--- src/rtl/sprite_anim_addr.sv ---
// Sprite ROM address generator: maps the VGA pixel onto a latched sprite box
// and sequences a tick-driven multi-frame animation.
module sprite_anim_addr #(
    parameter int SPR_W      = 64,
    parameter int SPR_H      = 64,
    parameter int NUM_FRAMES = 4,
    parameter int HOLD_TICKS = 6,
    parameter int ADDR_W     = 14
) (
    input  logic                          vga_clk,
    input  logic                          reset,
    input  logic [9:0]                    drawX,
    input  logic [9:0]                    drawY,
    input  logic                          frame_tick,
    input  logic [9:0]                    sprite_x,
    input  logic [9:0]                    sprite_y,
    input  logic                          flip_h,
    input  logic                          play,
    input  logic                          loop_en,
    output logic [ADDR_W-1:0]             rom_address,
    output logic                          in_sprite,
    output logic [$clog2(NUM_FRAMES)-1:0] frame_idx,
    output logic                          anim_done
);

    localparam int WB = $clog2(SPR_W);
    localparam int HB = $clog2(SPR_H);
    localparam int FW = $clog2(NUM_FRAMES);
    localparam int CW = $clog2(HOLD_TICKS);
    localparam logic [ADDR_W-1:0] FRAME_SZ = ADDR_W'(SPR_W * SPR_H);
    localparam logic [FW-1:0]     LAST_FR  = FW'(NUM_FRAMES - 1);
    localparam logic [CW-1:0]     LAST_CNT = CW'(HOLD_TICKS - 1);

    typedef enum logic [1:0] {
        S_IDLE,
        S_PLAY,
        S_DONE
    } state_t;

    state_t              r_state;
    state_t              w_state_n;
    logic [9:0]          r_pos_x;
    logic [9:0]          r_pos_y;
    logic                r_flip;
    logic [CW-1:0]       r_cnt;
    logic [CW-1:0]       w_cnt_n;
    logic [FW-1:0]       r_frame;
    logic [FW-1:0]       w_frame_n;
    logic [ADDR_W-1:0]   r_base;
    logic [ADDR_W-1:0]   w_base_n;
    logic [ADDR_W-1:0]   r_addr;
    logic                r_in;
    logic                r_done;

    logic [10:0]         w_x;
    logic [10:0]         w_y;
    logic [10:0]         w_px;
    logic [10:0]         w_py;
    logic                w_in;
    logic [WB-1:0]       w_dx;
    logic [HB-1:0]       w_dy;
    logic [WB-1:0]       w_col;
    logic [ADDR_W-1:0]   w_off;
    logic [ADDR_W-1:0]   w_addr;

    // 11-bit compare so pos + SPR_W cannot wrap at the right/bottom edge
    assign w_x  = {1'b0, drawX};
    assign w_y  = {1'b0, drawY};
    assign w_px = {1'b0, r_pos_x};
    assign w_py = {1'b0, r_pos_y};

    assign w_in = (w_x >= w_px) && (w_x < w_px + 11'(SPR_W)) &&
                  (w_y >= w_py) && (w_y < w_py + 11'(SPR_H));

    assign w_dx   = WB'(drawX - r_pos_x);
    assign w_dy   = HB'(drawY - r_pos_y);
    // SPR_W-1-dx is a bitwise invert because SPR_W is a power of two
    assign w_col  = r_flip ? ~w_dx : w_dx;
    assign w_off  = ADDR_W'({w_dy, w_col});
    assign w_addr = w_in ? (r_base + w_off) : '0;

    // r_base tracks frame*SPR_W*SPR_H incrementally, avoiding a multiplier
    always_comb begin
        w_state_n = r_state;
        w_cnt_n   = r_cnt;
        w_frame_n = r_frame;
        w_base_n  = r_base;
        if (play) begin
            w_state_n = S_PLAY;
            w_cnt_n   = '0;
            w_frame_n = '0;
            w_base_n  = '0;
        end else begin
            unique case (r_state)
                S_IDLE: begin
                    w_cnt_n   = '0;
                    w_frame_n = '0;
                    w_base_n  = '0;
                end
                S_PLAY: begin
                    if (frame_tick) begin
                        if (r_cnt == LAST_CNT) begin
                            w_cnt_n = '0;
                            if (r_frame == LAST_FR) begin
                                if (loop_en) begin
                                    w_frame_n = '0;
                                    w_base_n  = '0;
                                end else begin
                                    w_state_n = S_DONE;
                                end
                            end else begin
                                w_frame_n = r_frame + FW'(1);
                                w_base_n  = r_base + FRAME_SZ;
                            end
                        end else begin
                            w_cnt_n = r_cnt + CW'(1);
                        end
                    end
                end
                S_DONE: begin
                    w_cnt_n = '0;
                end
                default: begin
                    w_state_n = S_IDLE;
                end
            endcase
        end
    end

    always_ff @(posedge vga_clk) begin
        if (reset) begin
            r_state <= S_IDLE;
            r_pos_x <= '0;
            r_pos_y <= '0;
            r_flip  <= 1'b0;
            r_cnt   <= '0;
            r_frame <= '0;
            r_base  <= '0;
            r_addr  <= '0;
            r_in    <= 1'b0;
            r_done  <= 1'b0;
        end else begin
            r_state <= w_state_n;
            r_cnt   <= w_cnt_n;
            r_frame <= w_frame_n;
            r_base  <= w_base_n;
            r_addr  <= w_addr;
            r_in    <= w_in;
            r_done  <= (w_state_n == S_DONE);
            if (frame_tick) begin
                r_pos_x <= sprite_x;
                r_pos_y <= sprite_y;
                r_flip  <= flip_h;
            end
        end
    end

    assign rom_address = r_addr;
    assign in_sprite   = r_in;
    assign frame_idx   = r_frame;
    assign anim_done   = r_done;

endmodule

--- config.mk ---
export PLATFORM = ihp-sg13g2
export DESIGN_NAME = sprite_anim_addr
export DESIGN_NICKNAME = d
export VERILOG_FILES = /design/src/rtl/sprite_anim_addr.sv
export SDC_FILE = /design/constraint.sdc
export NUM_CORES = 1
export LEC_CHECK = 0
export ABC_AREA = 1
export BUFFER_PORTS_ARGS = -buffer_cell sg13g2_buf_4
export CAP_MARGIN = 20
export CORE_MARGIN = 30
export CORE_UTILIZATION = 50
export CTS_CLUSTER_DIAMETER = 150
export CTS_CLUSTER_SIZE = 8
export DETAILED_ROUTE_END_ITERATION = 10
export GPL_ROUTABILITY_DRIVEN = 0
export HOLD_SLACK_MARGIN = 0.15
export PLACE_DENSITY = 0.75
export SLEW_MARGIN = 20
export SYNTH_ARGS = -nofsm -noshare
export SYNTH_HDL_FRONTEND = slang
export SYNTH_SLANG_ARGS = --single-unit
--- constraint.sdc ---
create_clock -name vga_clk -period 1.2 [get_ports vga_clk]
set_input_delay 0.18 -clock vga_clk [delete_from_list [all_inputs] [get_ports vga_clk]]
set_output_delay 0.18 -clock vga_clk [all_outputs]
set_load 0.005 [all_outputs]
## After elaboration in Yosys (flattened, before gate mapping)

Cells that the tools add are included.

- Register bits: 58
- Output and inout port bits: 18
- Logic and storage cells: 63

- $add $sub $neg: 8
- $lt $le $gt $ge: 4
- Equality and inequality tests: 8
- Mux-type cells: 20
- Bitwise logic cells: 2
- Reduce and logical (&&, ||, !) cells: 11

Operator list:

| cell | count |
|---|---|
| 14-bit two-way mux | 4 |
| 14-bit case mux with 2 select lines | 1 |
| 10-bit by 7-bit adder with 11-bit output (second input constant) | 2 |
| 10-bit by 11-bit less-than comparator with 1-bit output | 2 |
| 10-bit greater-or-equal comparator | 2 |
| 2-bit two-way mux | 9 |
| 14-bit by 12-bit adder with 14-bit output | 1 |
| 14-bit by 13-bit adder with 14-bit output (second input constant) | 1 |
| 6-bit subtractor | 2 |
| 2-bit case mux with 2 select lines | 2 |
| 2-bit equality test (second input constant) | 3 |
| 3-bit two-way mux | 2 |
| 6-bit two-way mux | 1 |
| 6-bit NOT | 1 |
| 3-bit case mux with 2 select lines | 1 |
| 2-bit OR reduction | 3 |
| 2-bit inequality test (second input constant) | 2 |
| 4-bit AND reduction | 1 |
| 2-bit nonzero test | 2 |
| 3-bit by 1-bit adder with 3-bit output (second input constant) | 1 |
| 3-bit equality test (second input constant) | 1 |
| 1-bit logical AND | 3 |
| 3-bit inequality test (second input constant) | 1 |
| 2-bit by 1-bit adder with 2-bit output (second input constant) | 1 |
| other kinds (4) | 4 |

## Logic depth before layout (Yosys ltp)

Gate-level depths: netlist (run 1).

- Word-level depth: 7
- Mapped depth: 17
- Mapped depth without buffers: 15

## Worst setup path before layout (run 1)

OpenSTA, ideal clock, no wires.

- Kind: register to register
- Start point: register r_pos_x[0]
- End point: register r_addr[5] (netlist: rom_address[5])
- Library setup time: 0.125 ns
- Arrival time: 1.145 ns
- Required time: 1.075 ns
- Setup slack: -0.070 ns
- Stages on the path, launching flop included: 18
- Path buffers: 2
- Cells stage by stage: dfrbpq_1 > inv_4 > nor2_2 > o21ai_1 > nand2_1 > nand2_2 > nand2_2 > nand3_1 > nand2_2 > nand2_2 > nand3_1 > nand2_1 > nand2_1 > nand2_1 > nand3_1 > buf_4 > buf_16 > nor3_2

- Cells in the longest elaborated chain, start to end: 7
- Elaborated cells on any way between the ends: 12
- Classes of those cells: add/sub: 3; order compare: 2; mux: 1; bitwise: 2; reduce/logical: 4

Ends and longest elaborated chain:

| what | RTL line | RTL |
|---|---|---|
| from (decl) | 42 | `logic [9:0] r_pos_x;` |
| from (signal assigned) | 151 | `r_pos_x <= sprite_x;` |
| 10-bit by 7-bit adder with 11-bit output | 72 | `assign w_in = (w_x >= w_px) && (w_x < w_px + 11'(SPR_W)) &&` |
| 10-bit by 11-bit less-than comparator with 1-bit output | 72 |  |
| 1-bit logical AND (2 in a row) | 72 |  |
| 1-bit logical AND | 73 | `(w_y >= w_py) && (w_y < w_py + 11'(SPR_H));` |
| 1-bit NOT (no source line) | - |  |
| 2-bit OR reduction (no source line) | - |  |
| to (signal assigned) | 147 | `r_addr <= w_addr;` |
| to (decl) | 51 | `logic [ADDR_W-1:0] r_addr;` |

Parallel ways exist; a longest one is shown, timed or not.
A chain may end at the register's enable or synchronous reset.

## Final worst setup path (run 1)

- Start point: register r_pos_x[1]
- End point: register r_addr[2] (netlist: rom_address[2])

The elaborated chain is that of the path after synthesis.

==> results of run 1 <==
[routing by layer]
layer | GRT usage, % | vias to the layer above
Metal5 | 0 | -
Metal4 | 0 | 0
Metal3 | 8.44 | 48
Metal2 | 15.2 | 1048
Metal1 | - | 1435
[layout by cell type (no fill, tap or decap), types with 5 or more instances in the layout]
master / synthesis / routed
buf_4: 1 / 73
tiehi: 1 / 45
buf_1: 6 / 61
nand2_1: 47 / 44
dfrbpq_1: 45 / 43
nor3_2: 9 / 16
o21ai_1: 29 / 29
nand3_1: 10 / 10
inv_1: 53 / 56
a22oi_1: 6 / 6
buf_2: 0 / 6
nand2_2: 8 / 11
a21oi_1: 31 / 31
nor2_1: 22 / 21
xnor2_1: 23 / 23
dlygate4sd3_1: 0 / 21
nor2_2: 4 / 5
[worst max-delay path by stage]
stage | from | to | slack, ps | cells after the start
finish | r_pos_x[1]$_SDFFE_PP0P_ | rom_address[2]$_SDFF_PP0_ | -260 | 17
floorplan | r_pos_x[0]$_SDFFE_PP0P_ | rom_address[5]$_SDFF_PP0_ | -50 | 17
CTS | r_pos_x[0]$_SDFFE_PP0P_ | rom_address[0]$_SDFF_PP0_ | -160 | 17
global placement | drawY[1] | rom_address[1]$_SDFF_PP0_ | -190 | 18
detailed placement | drawY[1] | rom_address[0]$_SDFF_PP0_ | -230 | 18
global route | r_pos_x[0]$_SDFFE_PP0P_ | rom_address[4]$_SDFF_PP0_ | -380 | 17
[registers in the layout (all words and copies together) (netlist names)]
signal and count:
frame_idx 2, in_sprite 1, r_base 2, r_cnt 3
r_flip 1, r_pos_x 10, r_pos_y 10, r_state 2
rom_address 14
[metrics by stage]
step | TNS [ps] | power [uW] | cell area (um2) | setup slack [ps] | hold WS [ps]
2_1_floorplan | -494 | 2460 | 5090 | -51.9 | 233
3_3_place_gp | -2720 | 2650 | 6280 | -192 | 291
3_5_place_dp | -3130 | 2660 | 6280 | -234 | 295
4_1_cts | -2160 | 3400 | 6900 | -157 | 151
5_1_grt | -5350 | 3550 | 7070 | -379 | 160
6_report | -3460 | 3410 | 7070 | -258 | 164
[critical path: cells and delay by family (launching register included)]
kind,cells,cell delay [ps]
simple gates,13,780
compound gates,1,140
buf+inv,3,230
flops,1,180
[power by group]
group	switching (uW)	total, uW	internal [uW]
Sequential	22.2	2120	2100
Clock	354	674	321
Combinational	300	616	316
[timing repair]
action | CTS | global route
setup endpoints to repair | 15 | 23
hold buffers | 15 | 6
cloned | 0 | 0
endpoints found under the hold margin | 13 | 6
resized for setup | 8 | 10
setup buffers | 19 | 2
pin swaps | 1 | 3
[layout make-up]
cell class              count  area share [%]
multi-input cells         218            30.9
clock buffers              13            2.26
flip-flops and latches     45            31.3
clock inverters             3           0.231
tie cells                  45            4.62
repair buffers            151            26.2
inverters                  56            4.44
[kinds of logic after synthesis]
logic type	Yosys count	share of synthesized area (%)
xor gates and xnor gates	26	7.91
DFF	45	46.2
and+or+nand+nor	121	22.3
AOI/OAI and AO/OA	71	14.2
other	1	0.152
buffers and inverters	65	9.24
==> metrics.md, run 1 <==
| Metric | Value |
|---|---|
| Dpl cells | 473 |
| Largest net degree at the start of global routing | 9 |
| Vias/cell | 4.77 |
| Core outline area | 9210 um2 |
| Mapped Area | 4770 um2 |
| Synth top area share | 46.2% |
| Number of antenna-violating nets in the routed design | 0 |
| Area of the multi-input gates | 2190 um2 |
| Max-cap viol count | 0 |
| Critical Path RT | 1310 ps |
| First-pass GRT wire length | 15800 um |
| Final HPWL DP | 8090 um |
| # DRC | 0 |
| DR WL Metal4 | 189 um |
| Aggregate global routing overflow | 0 |
| Worst Hold Class | primary input to register |
| Achievable Freq | 0.686 GHz |
| Slowest cell on crit path | dfrbpq_1 |
| R2r endpoint | rom_address[2]$_SDFF_PP0_ |
| Slew headroom | 90.7% |
| Sequential share of the synthesized area | 46.2% |
| Pins Over Slew Limit | 0 |
| Mean post-synth cell area | 14.5 um2 |
| Starting Density | 51.8% |
| Drt total wl | 10300 um |
| Run status | finished, violations left |
| # Taps | 0 |
| Ranking of synthesized cells by area | dfrbpq_1, nand2_1, xnor2_1 |
| Vias post-DR | 2531 |
| CP arrival | 1560 ps |
| GRT Overall Usage | 5.72% |
| Setup WS post-layout | -258 ps |
| Ys Warns | 1 |
| Initial antenna violation count | 0 |
| TritonRoute pass-1 iters | 4 |
| Clk sinks | 45 |
| CP max stage delay | 180 ps |
| Worst reg-to-reg setup slack | -260 ps |
| Biggest area consumer among synthesized cells | dfrbpq_1 |
| Cell Rows | 25 |
| Hold Fails Final Rpt | 0 |
| Main synth FF type | dfrbpq_1 |
| Port Buffer Count | 63 |
| Share of cells above drive strength 1 | 23.0% |
| Metal2 WL | 5990 um |
| Failing checks | negative setup slack |
| Critical Path Sink Type | register |
| Vias in the first global route | 2613 |
| Ant diodes | 0 |
| Max-fanout violation count | 0 |
| Num CTS Buffers | 9 |
| Cell Count, Final, Fillers Out | 531 |
| Final Util | 76.7% |
| Synth Register Bits | 45 |
| Hold depth | 3 |
| Hold path startpoint | sprite_x[9] |
| Critical Path Fanout Max | 6 |
| WL/cell | 19.3 um |
| Peak VDD IR | 5.72 mV |
| Synth Instances | 329 |
| DR iter-0 viols | 194 |
| Final Critical Period | 1460 ps |
| Netlist cell types | 28 |
| Worst r2r src | r_pos_x[1]$_SDFFE_PP0P_ |
| FF-to-FF path depth | 17 |
| IO Pins | 64 |
| List of most frequent post-synthesis cells | inv_1, nand2_1, dfrbpq_1, a21oi_1, o21ai_1 |
| Filler instances | 408 |
| Die Wd | 158 um |
| Root buffer cell | buf_4 |
| Top sig layer | Metal4 |
| CTS tree | built |
| DR WL Metal3 | 4090 um |
| Register area | 2210 um2 |
| Final setup violation count | 15 |
| Worst-margin pin slew | 233 ps |
| Clk slew on worst S/H paths | 50 ps |
| Count leader, synth | inv_1 |
| Clock latency on the worst-skew pair | 240 ps |
| Die height | 158 um |
| Cell Pwr Density | 483 nW/um2 |
| RSZ-0062 raised after global routing | yes |
| Clock Skew | 8.96 ps |
| Startpoint types | register |
| Full die area | 24900 um2 |
| Crit Path Category | register to register |
| CTS max path bufs | 2 |
| H-tree depth | 3 |
| Lkg Pwr | 0.187 uW |
| Layout net count | 572 |
| Area Growth Syn to Fin | 48.0% |
| Cells along the critical path | inv_2 -> nor2_2 -> o21ai_1 -> nand2_1 -> nand2_2 -> nand2_2 -> nand3_1 -> nand2_2 -> nand2_2 -> nand3_1 -> nand2_1 -> nand2_1 -> nand2_1 -> nand3_1 -> buf_4 -> buf_16 -> nor3_2 |
| Hold Path End | r_pos_x[9]$_SDFFE_PP0P_ |
| Period utilisation layout | 122% |
(Power assumes the default switching activity.)
==> run 2, diff against run 1 <==
Settings changed: ABC_AREA 1 to default.
==> run 2 against run 1 <==
Effect of this change: the run still ends with negative setup slack unresolved; die area up 3.5%; via count grew 13%; sequential power about the same; worst hold slack gained 4.3 ps; critical path type unchanged; critical endpoint is now rom_address[4]$_SDFF_PP0_.
==> metrics.md, run 2 <==
| Metric | Value |
|---|---|
| Run status | finished, violations left |
| Failing checks | negative setup slack |
| Port Buffer Count | 63 (unchanged) |
| Peak VDD IR | 4.77 mV (-17%) |
| Synth top area share | 43.7% (-2.5 points) |
| Post-route design area | 7380 um2 (+4.5%) |
| Final Util | 75.3% (-1.5 points) |
| Worst reg-to-reg setup slack | -190 ps (+60 ps) |
| Die Wd | 160 um (+1.8%) |
| List of most frequent post-synthesis cells | dfrbpq_1, nand2b_1, a21oi_1, nand2_1, nor2_1 |
| Core outline area | 9810 um2 (+6.6%) |
| Largest net degree at the start of global routing | 9 (unchanged) |
| Post-DP Area | 6800 um2 (+8.4%) |
| Critical Path Sink Type | register |
| Initial antenna violation count | 0 (unchanged) |
| Setup WS post-layout | -194 ps (+64.6 ps) |
| Sequential share of the synthesized area | 43.7% (-2.5 points) |
| Most common cell after layout, fill and taps aside | buf_1 |
| Die height | 160 um (+1.8%) |
| R2r endpoint | rom_address[4]$_SDFF_PP0_ |
| Ant diodes | 0 (unchanged) |
| Hold Fails Final Rpt | 0 (unchanged) |
| Cells along the critical path | nand2b_2 -> o21ai_1 -> o21ai_1 -> buf_2 -> o21ai_1 -> a21oi_1 -> or4_1 -> buf_2 -> buf_1 -> nor3_2 |
| Vias in the first global route | 2889 (+11%) |
| H-tree depth | 3 (unchanged) |
| Final setup violation count | 15 (unchanged) |
| # DRC | 0 (unchanged) |
| Startpoint types | register |
| Lkg Pwr | 0.199 uW (+6.6%) |
| Pins Over Slew Limit | 0 (unchanged) |
| Aggregate global routing overflow | 0 (unchanged) |
| Max-fanout violation count | 0 (unchanged) |
| Commonest non-fill, non-tap cells in the layout | buf_1, buf_4, tiehi, nand2b_1, dfrbpq_1 |
| Vias post-DR | 2868 (+13%) |
| Ranking of synthesized cells by area | dfrbpq_1, nand2b_1, a21oi_1 |
| CTS tree | built |
| Final Critical Period | 1390 ps (-64.6 ps) |
| Starting Density | 51.4% (-0.40 points) |
| RSZ-0062 raised after global routing | yes |
| Slew headroom | 90.5% (-0.18 points) |
| WL/cell | 20.6 um (+6.4%) |
| Vias/cell | 5.09 (+6.7%) |
| Drt total wl | 11600 um (+13%) |
| Clock Skew | 7.33 ps (-1.63 ps) |
| Worst setup path startpoint | r_pos_y[0]$_SDFFE_PP0P_ |
| Full die area | 25800 um2 (+3.5%) |
| Num CTS Buffers | 9 (unchanged) |
| Achievable Freq | 0.718 GHz (+4.6%) |
| Worst-margin pin slew | 238 ps (+4.44 ps) |
| Period utilisation layout | 116% (-5.4 points) |
| Critical Path Most Common Cell | o21ai_1 |
| # Taps | 0 (unchanged) |
| FF-to-FF path depth | 10 (-7) |
| DR iter-0 viols | 159 (-18%) |
| Critical Path End | rom_address[4]$_SDFF_PP0_ |
| Share of cells above drive strength 1 | 17.2% (-5.8 points) |
| Final HPWL DP | 9340 um (+15%) |
| Clk sinks | 45 (unchanged) |
| Max-cap viol count | 0 (unchanged) |
| Synth Register Bits | 45 (unchanged) |
| IO Pins | 64 (unchanged) |
| Root buffer cell | buf_4 |
| Cell Rows | 26 (+4.0%) |
| CTS max path bufs | 2 (unchanged) |
| GRT Overall Usage | 6.12% (+0.39 points) |
| Clk slew on worst S/H paths | 50 ps (about the same) |
| Area Growth Syn to Fin | 46.3% |
| Mean post-synth cell area | 14.8 um2 (+1.7%) |
| Cell Pwr Density | 447 nW/um2 (-7.5%) |
| Worst r2r src | r_pos_y[0]$_SDFFE_PP0P_ |
| Netlist cell types | 30 (+7.1%) |
| Main synth FF type | dfrbpq_1 |
| Clock latency on the worst-skew pair | 230 ps (about the same) |
| Mapped Area | 5050 um2 (+5.7%) |
| Synth Instances | 342 (+4.0%) |
| Layout net count | 609 (+6.5%) |
| Number of antenna-violating nets in the routed design | 0 (unchanged) |
| CP max stage delay | 260 ps (+80 ps) |
| Dpl ws | -254 ps (-19.7 ps) |
| TritonRoute pass-1 iters | 4 (unchanged) |
| Max FFs per register | 14 (unchanged) |
| Crit Path Category | register to register |
| Critical Path Fanout Max | 4 (-2) |
| Ys Warns | 1 (unchanged) |
| Critical Path RT | 1300 ps (about the same) |
| Count leader, synth | dfrbpq_1 |
| Slowest cell on crit path | or4_1 |
| CP arrival | 1490 ps (-70 ps) |
| First-pass GRT wire length | 17900 um (+13%) |
| Worst Hold Class | primary input to register |
| Biggest area consumer among synthesized cells | dfrbpq_1 |
run 2: cell type report:
| class | count | area [um2] |
|---|---|---|
| timing repair buffer | 181 | 2010 |
| sequential | 45 | 2210 |
| fill | 463 | 2430 |
| multi-input combinational | 268 | 2620 |
| clock inverter | 3 | 16.3 |
| tie | 45 | 327 |
| clock buffer | 9 | 131 |
| inverter | 13 | 70.8 |
run 2: worst min-delay path by stage:
stage / startpoint / end / slack [ps] / depth (start not counted)
6_report: sprite_x[1] / r_pos_x[1]$_SDFFE_PP0P_ / 170 / 3
3_5_place_dp: frame_idx[1]$_SDFFE_PP0P_ / frame_idx[1]$_SDFFE_PP0P_ / 320 / 2
5_1_grt: drawY[0] / rom_address[6]$_SDFF_PP0_ / 150 / 3
3_3_place_gp: frame_idx[1]$_SDFFE_PP0P_ / frame_idx[1]$_SDFFE_PP0P_ / 300 / 2
4_1_cts: sprite_x[0] / r_pos_x[0]$_SDFFE_PP0P_ / 160 / 3
2_1_floorplan: play / r_state[0]$_SDFF_PP0_ / 270 / 2
run 2: power by group:
| part | internal [uW] | switching, uW |
|---|---|---|
| combinational | 308 | 262 |
| sequential | 2080 | 23.9 |
| clock | 284 | 342 |
| total | 2670 | 628 |
run 2: logic make-up after synthesis:
kind of cell	Yosys count	share of synthesized area, %
other	1	0.144
XOR/XNOR	26	7.48
buffers and inverters	28	4.49
AND/OR/NAND/NOR	171	31.0
flip-flops	45	43.7
AO/OA/AOI/OAI	71	13.3
run 2: critical path, delay by kind of cell (launching register included):
kind | cells | cell delay [ps]
simple gates | 3 | 370
compound gates | 4 | 420
flops | 1 | 200
buf+inv | 3 | 280
run 2: repair_timing:
action,4_1_cts,5_1_grt
resized for setup,5,3
endpoints found under the setup margin,15,15
cloned,0,0
pin swaps,4,7
endpoints found under the hold margin,21,0
hold buffers,22,0
setup buffers,5,2
run 2: metrics by stage:
stage	instances	power (uW)	hold slack (ps)	setup TNS [ps]
6_report	564	3300	168	-2320
5_1_grt	564	3430	154	-3560
4_1_cts	562	3320	161	-1940
3_5_place_dp	523	2630	315	-3500
3_3_place_gp	523	2620	298	-2840
2_1_floorplan	386	2420	275	-2300
run 2: routing by layer:
layer / GRT usage (%) / wire (um) / part of all wire (%) / vias to the layer above
Metal5: 0 / 3 / 0.026 / -
Metal3: 9.04 / 4690 / 40 / 68
Metal1: - / - / - / 1578
Metal2: 16.2 / 6500 / 56 / 1220
Metal4: 0 / 414 / 3.6 / 2
==> run 3, diff against run 2 <==
Clock period 1.2 ns to 1.1 ns, I/O delays scaled along.
==> run 3 against run 2 <==
Effect of this change: the run still ends with negative setup slack unresolved; first-iteration DRC count grew 14%; global-route usage up 0.14 points; worst setup slack got worse by 69 ps; clock-buffer cell count is the same; sequential power up 9%; critical path type unchanged; critical endpoint is now rom_address[5]$_SDFF_PP0_.
==> metrics.md, run 3 (synthesis gave the netlist of run 2 again) <==
| Metric | Value |
|---|---|
| Critical Path Fanout Max | 4 (unchanged) |
| DR iter-0 viols | 181 (+14%) |
| Initial antenna violation count | 0 (unchanged) |
| Worst Hold Class | primary input to register |
| Pins Over Slew Limit | 0 (unchanged) |
| Root buffer cell | buf_4 |
| Slowest cell on crit path | dfrbpq_2 |
| Peak VDD IR | 10.2 mV (+110%) |
| Hold Fails Final Rpt | 0 (unchanged) |
| Area Growth Syn to Fin | 50.7% |
| Final setup violation count | 15 (unchanged) |
| Die Wd | 160 um (unchanged) |
| H-tree depth | 3 (unchanged) |
| Aggregate global routing overflow | 0 (unchanged) |
| Crit Path Category | register to register |
| Run status | finished, violations left |
| RSZ-0062 raised after global routing | yes |
| Critical Path Sink Type | register |
| Vias in the first global route | 2919 (+1.0%) |
| Commonest non-fill, non-tap cells in the layout | buf_1, buf_4, tiehi, nand2b_1, dfrbpq_1 |
| Failing checks | negative setup slack |
| Clk sinks | 45 (unchanged) |
| Layout net count | 624 (+2.5%) |
| CTS tree | built |
| Most common cell after layout, fill and taps aside | buf_1 |
| Worst-margin pin slew | 243 ps (+5.04 ps) |
| Max-cap viol count | 0 (unchanged) |
| Final Critical Period | 1360 ps (-31.3 ps) |
| Lkg Pwr | 0.189 uW (-5.0%) |
| Cell Rows | 26 (unchanged) |
| Critical Path RT | 1210 ps (-90 ps) |
| Post-route design area | 7610 um2 (+3.0%) |
| Vias/cell | 5.01 (-1.5%) |
| Clock latency on the worst-skew pair | 240 ps (about the same) |
| Ant diodes | 0 (unchanged) |
| WL/cell | 20.5 um (-0.41%) |
| Port Buffer Count | 63 (unchanged) |
| Vias post-DR | 2901 (+1.2%) |
| First-pass GRT wire length | 18200 um (+1.9%) |
| Setup WS post-layout | -262 ps (-68.7 ps) |
| Cell Pwr Density | 481 nW/um2 (+7.7%) |
| Max FFs per register | 14 (unchanged) |
| # DRC | 0 (unchanged) |
| Num CTS Buffers | 9 (unchanged) |
| Die height | 160 um (unchanged) |
| Slew headroom | 90.3% (-0.20 points) |
| TritonRoute pass-1 iters | 4 (unchanged) |
| CTS max path bufs | 2 (unchanged) |
| Drt total wl | 11900 um (+2.2%) |
| Number of antenna-violating nets in the routed design | 0 (unchanged) |
| Largest net degree at the start of global routing | 9 (unchanged) |
| Post-DP Area | 6890 um2 (+1.4%) |
| Share of cells above drive strength 1 | 20.2% (+3.0 points) |
| Full die area | 25800 um2 (unchanged) |
| CP max stage delay | 200 ps (-60 ps) |
| Final HPWL DP | 9360 um (+0.12%) |
| Startpoint types | register |
| GRT Overall Usage | 6.25% (+0.14 points) |
| Core outline area | 9810 um2 (unchanged) |
| Clk slew on worst S/H paths | 50 ps (about the same) |
| Cells along the critical path | nand2b_1 -> a221oi_1 -> buf_2 -> o21ai_1 -> a21oi_2 -> buf_2 -> buf_1 -> a21oi_2 -> xnor2_1 -> nor3_2 |
| Max-fanout violation count | 0 (unchanged) |
| # Taps | 0 (unchanged) |
| Clock Skew | 8.14 ps (+0.812 ps) |
| Achievable Freq | 0.734 GHz (+2.3%) |
| CP arrival | 1470 ps (-20 ps) |
| Period utilisation layout | 124% (+7.7 points) |
| IO Pins | 64 (unchanged) |
| Starting Density | 51.4% (unchanged) |
| Final Util | 77.5% (+2.3 points) |
-- run 3: cell types whose count changed in the layout (fill, tap and decap cells not counted), moves of 3 or more --
| cell | previous run | this run |
|---|---|---|
| nand2_2 | 0 | 3 |
| buf_2 | 5 | 11 |
| nand2_1 | 37 | 34 |
| buf_1 | 87 | 95 |
| nor3_2 | 10 | 14 |
| nor3_1 | 11 | 7 |
-- run 3: through the flow --
stage                     setup WS [ps]  total power [uW]  instances  hold slack (ps)  setup TNS, ps
after global routing               -366              3810        579              182          -5190
after detailed placement           -309              2890        536              296          -4370
final                              -262              3660        579              188          -3690
after floorplan                    -269              2640        386              260          -3560
after global placement             -273              2870        536              292          -3900
after CTS                          -244              3630        574              177          -3390
-- run 3: where the power goes --
part / internal, uW / total, uW / switching [uW]
combinational: 366 / 675 / 310
clock: 309 / 688 / 379
sequential: 2270 / 2290 / 25.5
-- run 3: area by class of cell --
type                            instances  area, um2
Inverter                               13       70.8
Timing Repair Buffer                  196       2160
Tie cell                               45        327
Fill cell                             456       2210
Multi-Input combinational cell        268       2690
Clock buffer                            9        131
Sequential cell                        45       2210
Clock inverter                          3       16.3
-- run 3: worst paths after layout --
kind | from | endpoint | cells past startpoint | slack [ps]
max | r_pos_x[1]$_SDFFE_PP0P_ | rom_address[5]$_SDFF_PP0_ | 10 | -260
min | loop_en | r_state[1]$_SDFF_PP0_ | 4 | 190
max reg2reg | r_pos_x[1]$_SDFFE_PP0P_ | rom_address[5]$_SDFF_PP0_ | 10 | -260
min reg2reg | frame_idx[1]$_SDFFE_PP0P_ | frame_idx[1]$_SDFFE_PP0P_ | 2 | 320
-- run 3: layer usage --
layer   vias up  part of all wire (%)  wire (um)  GRT usage (%)
Metal4        0                   4.3        512              0
Metal2     1206                    57       6760           17.2
Metal1     1615                     -          -              -
Metal3       80                    39       4590           8.80
Metal5        -                     0          0              0
-- run 3: timing repair --
action / CTS / global route
hold buffers: 23 / 0
endpoints found under the hold margin: 23 / 0
endpoints found under the setup margin: 15 / 17
gates resized for setup: 5 / 23
setup buffers: 3 / 5
pin swaps: 4 / 19
-- run 3: worst max-delay path: cells and delay by family, from the launching register on --
kind	cells	cell delay, ps
buf+inv	3	330
compound gates	4	420
flops	1	200
simple gates	2	190
xor+xnor	1	110
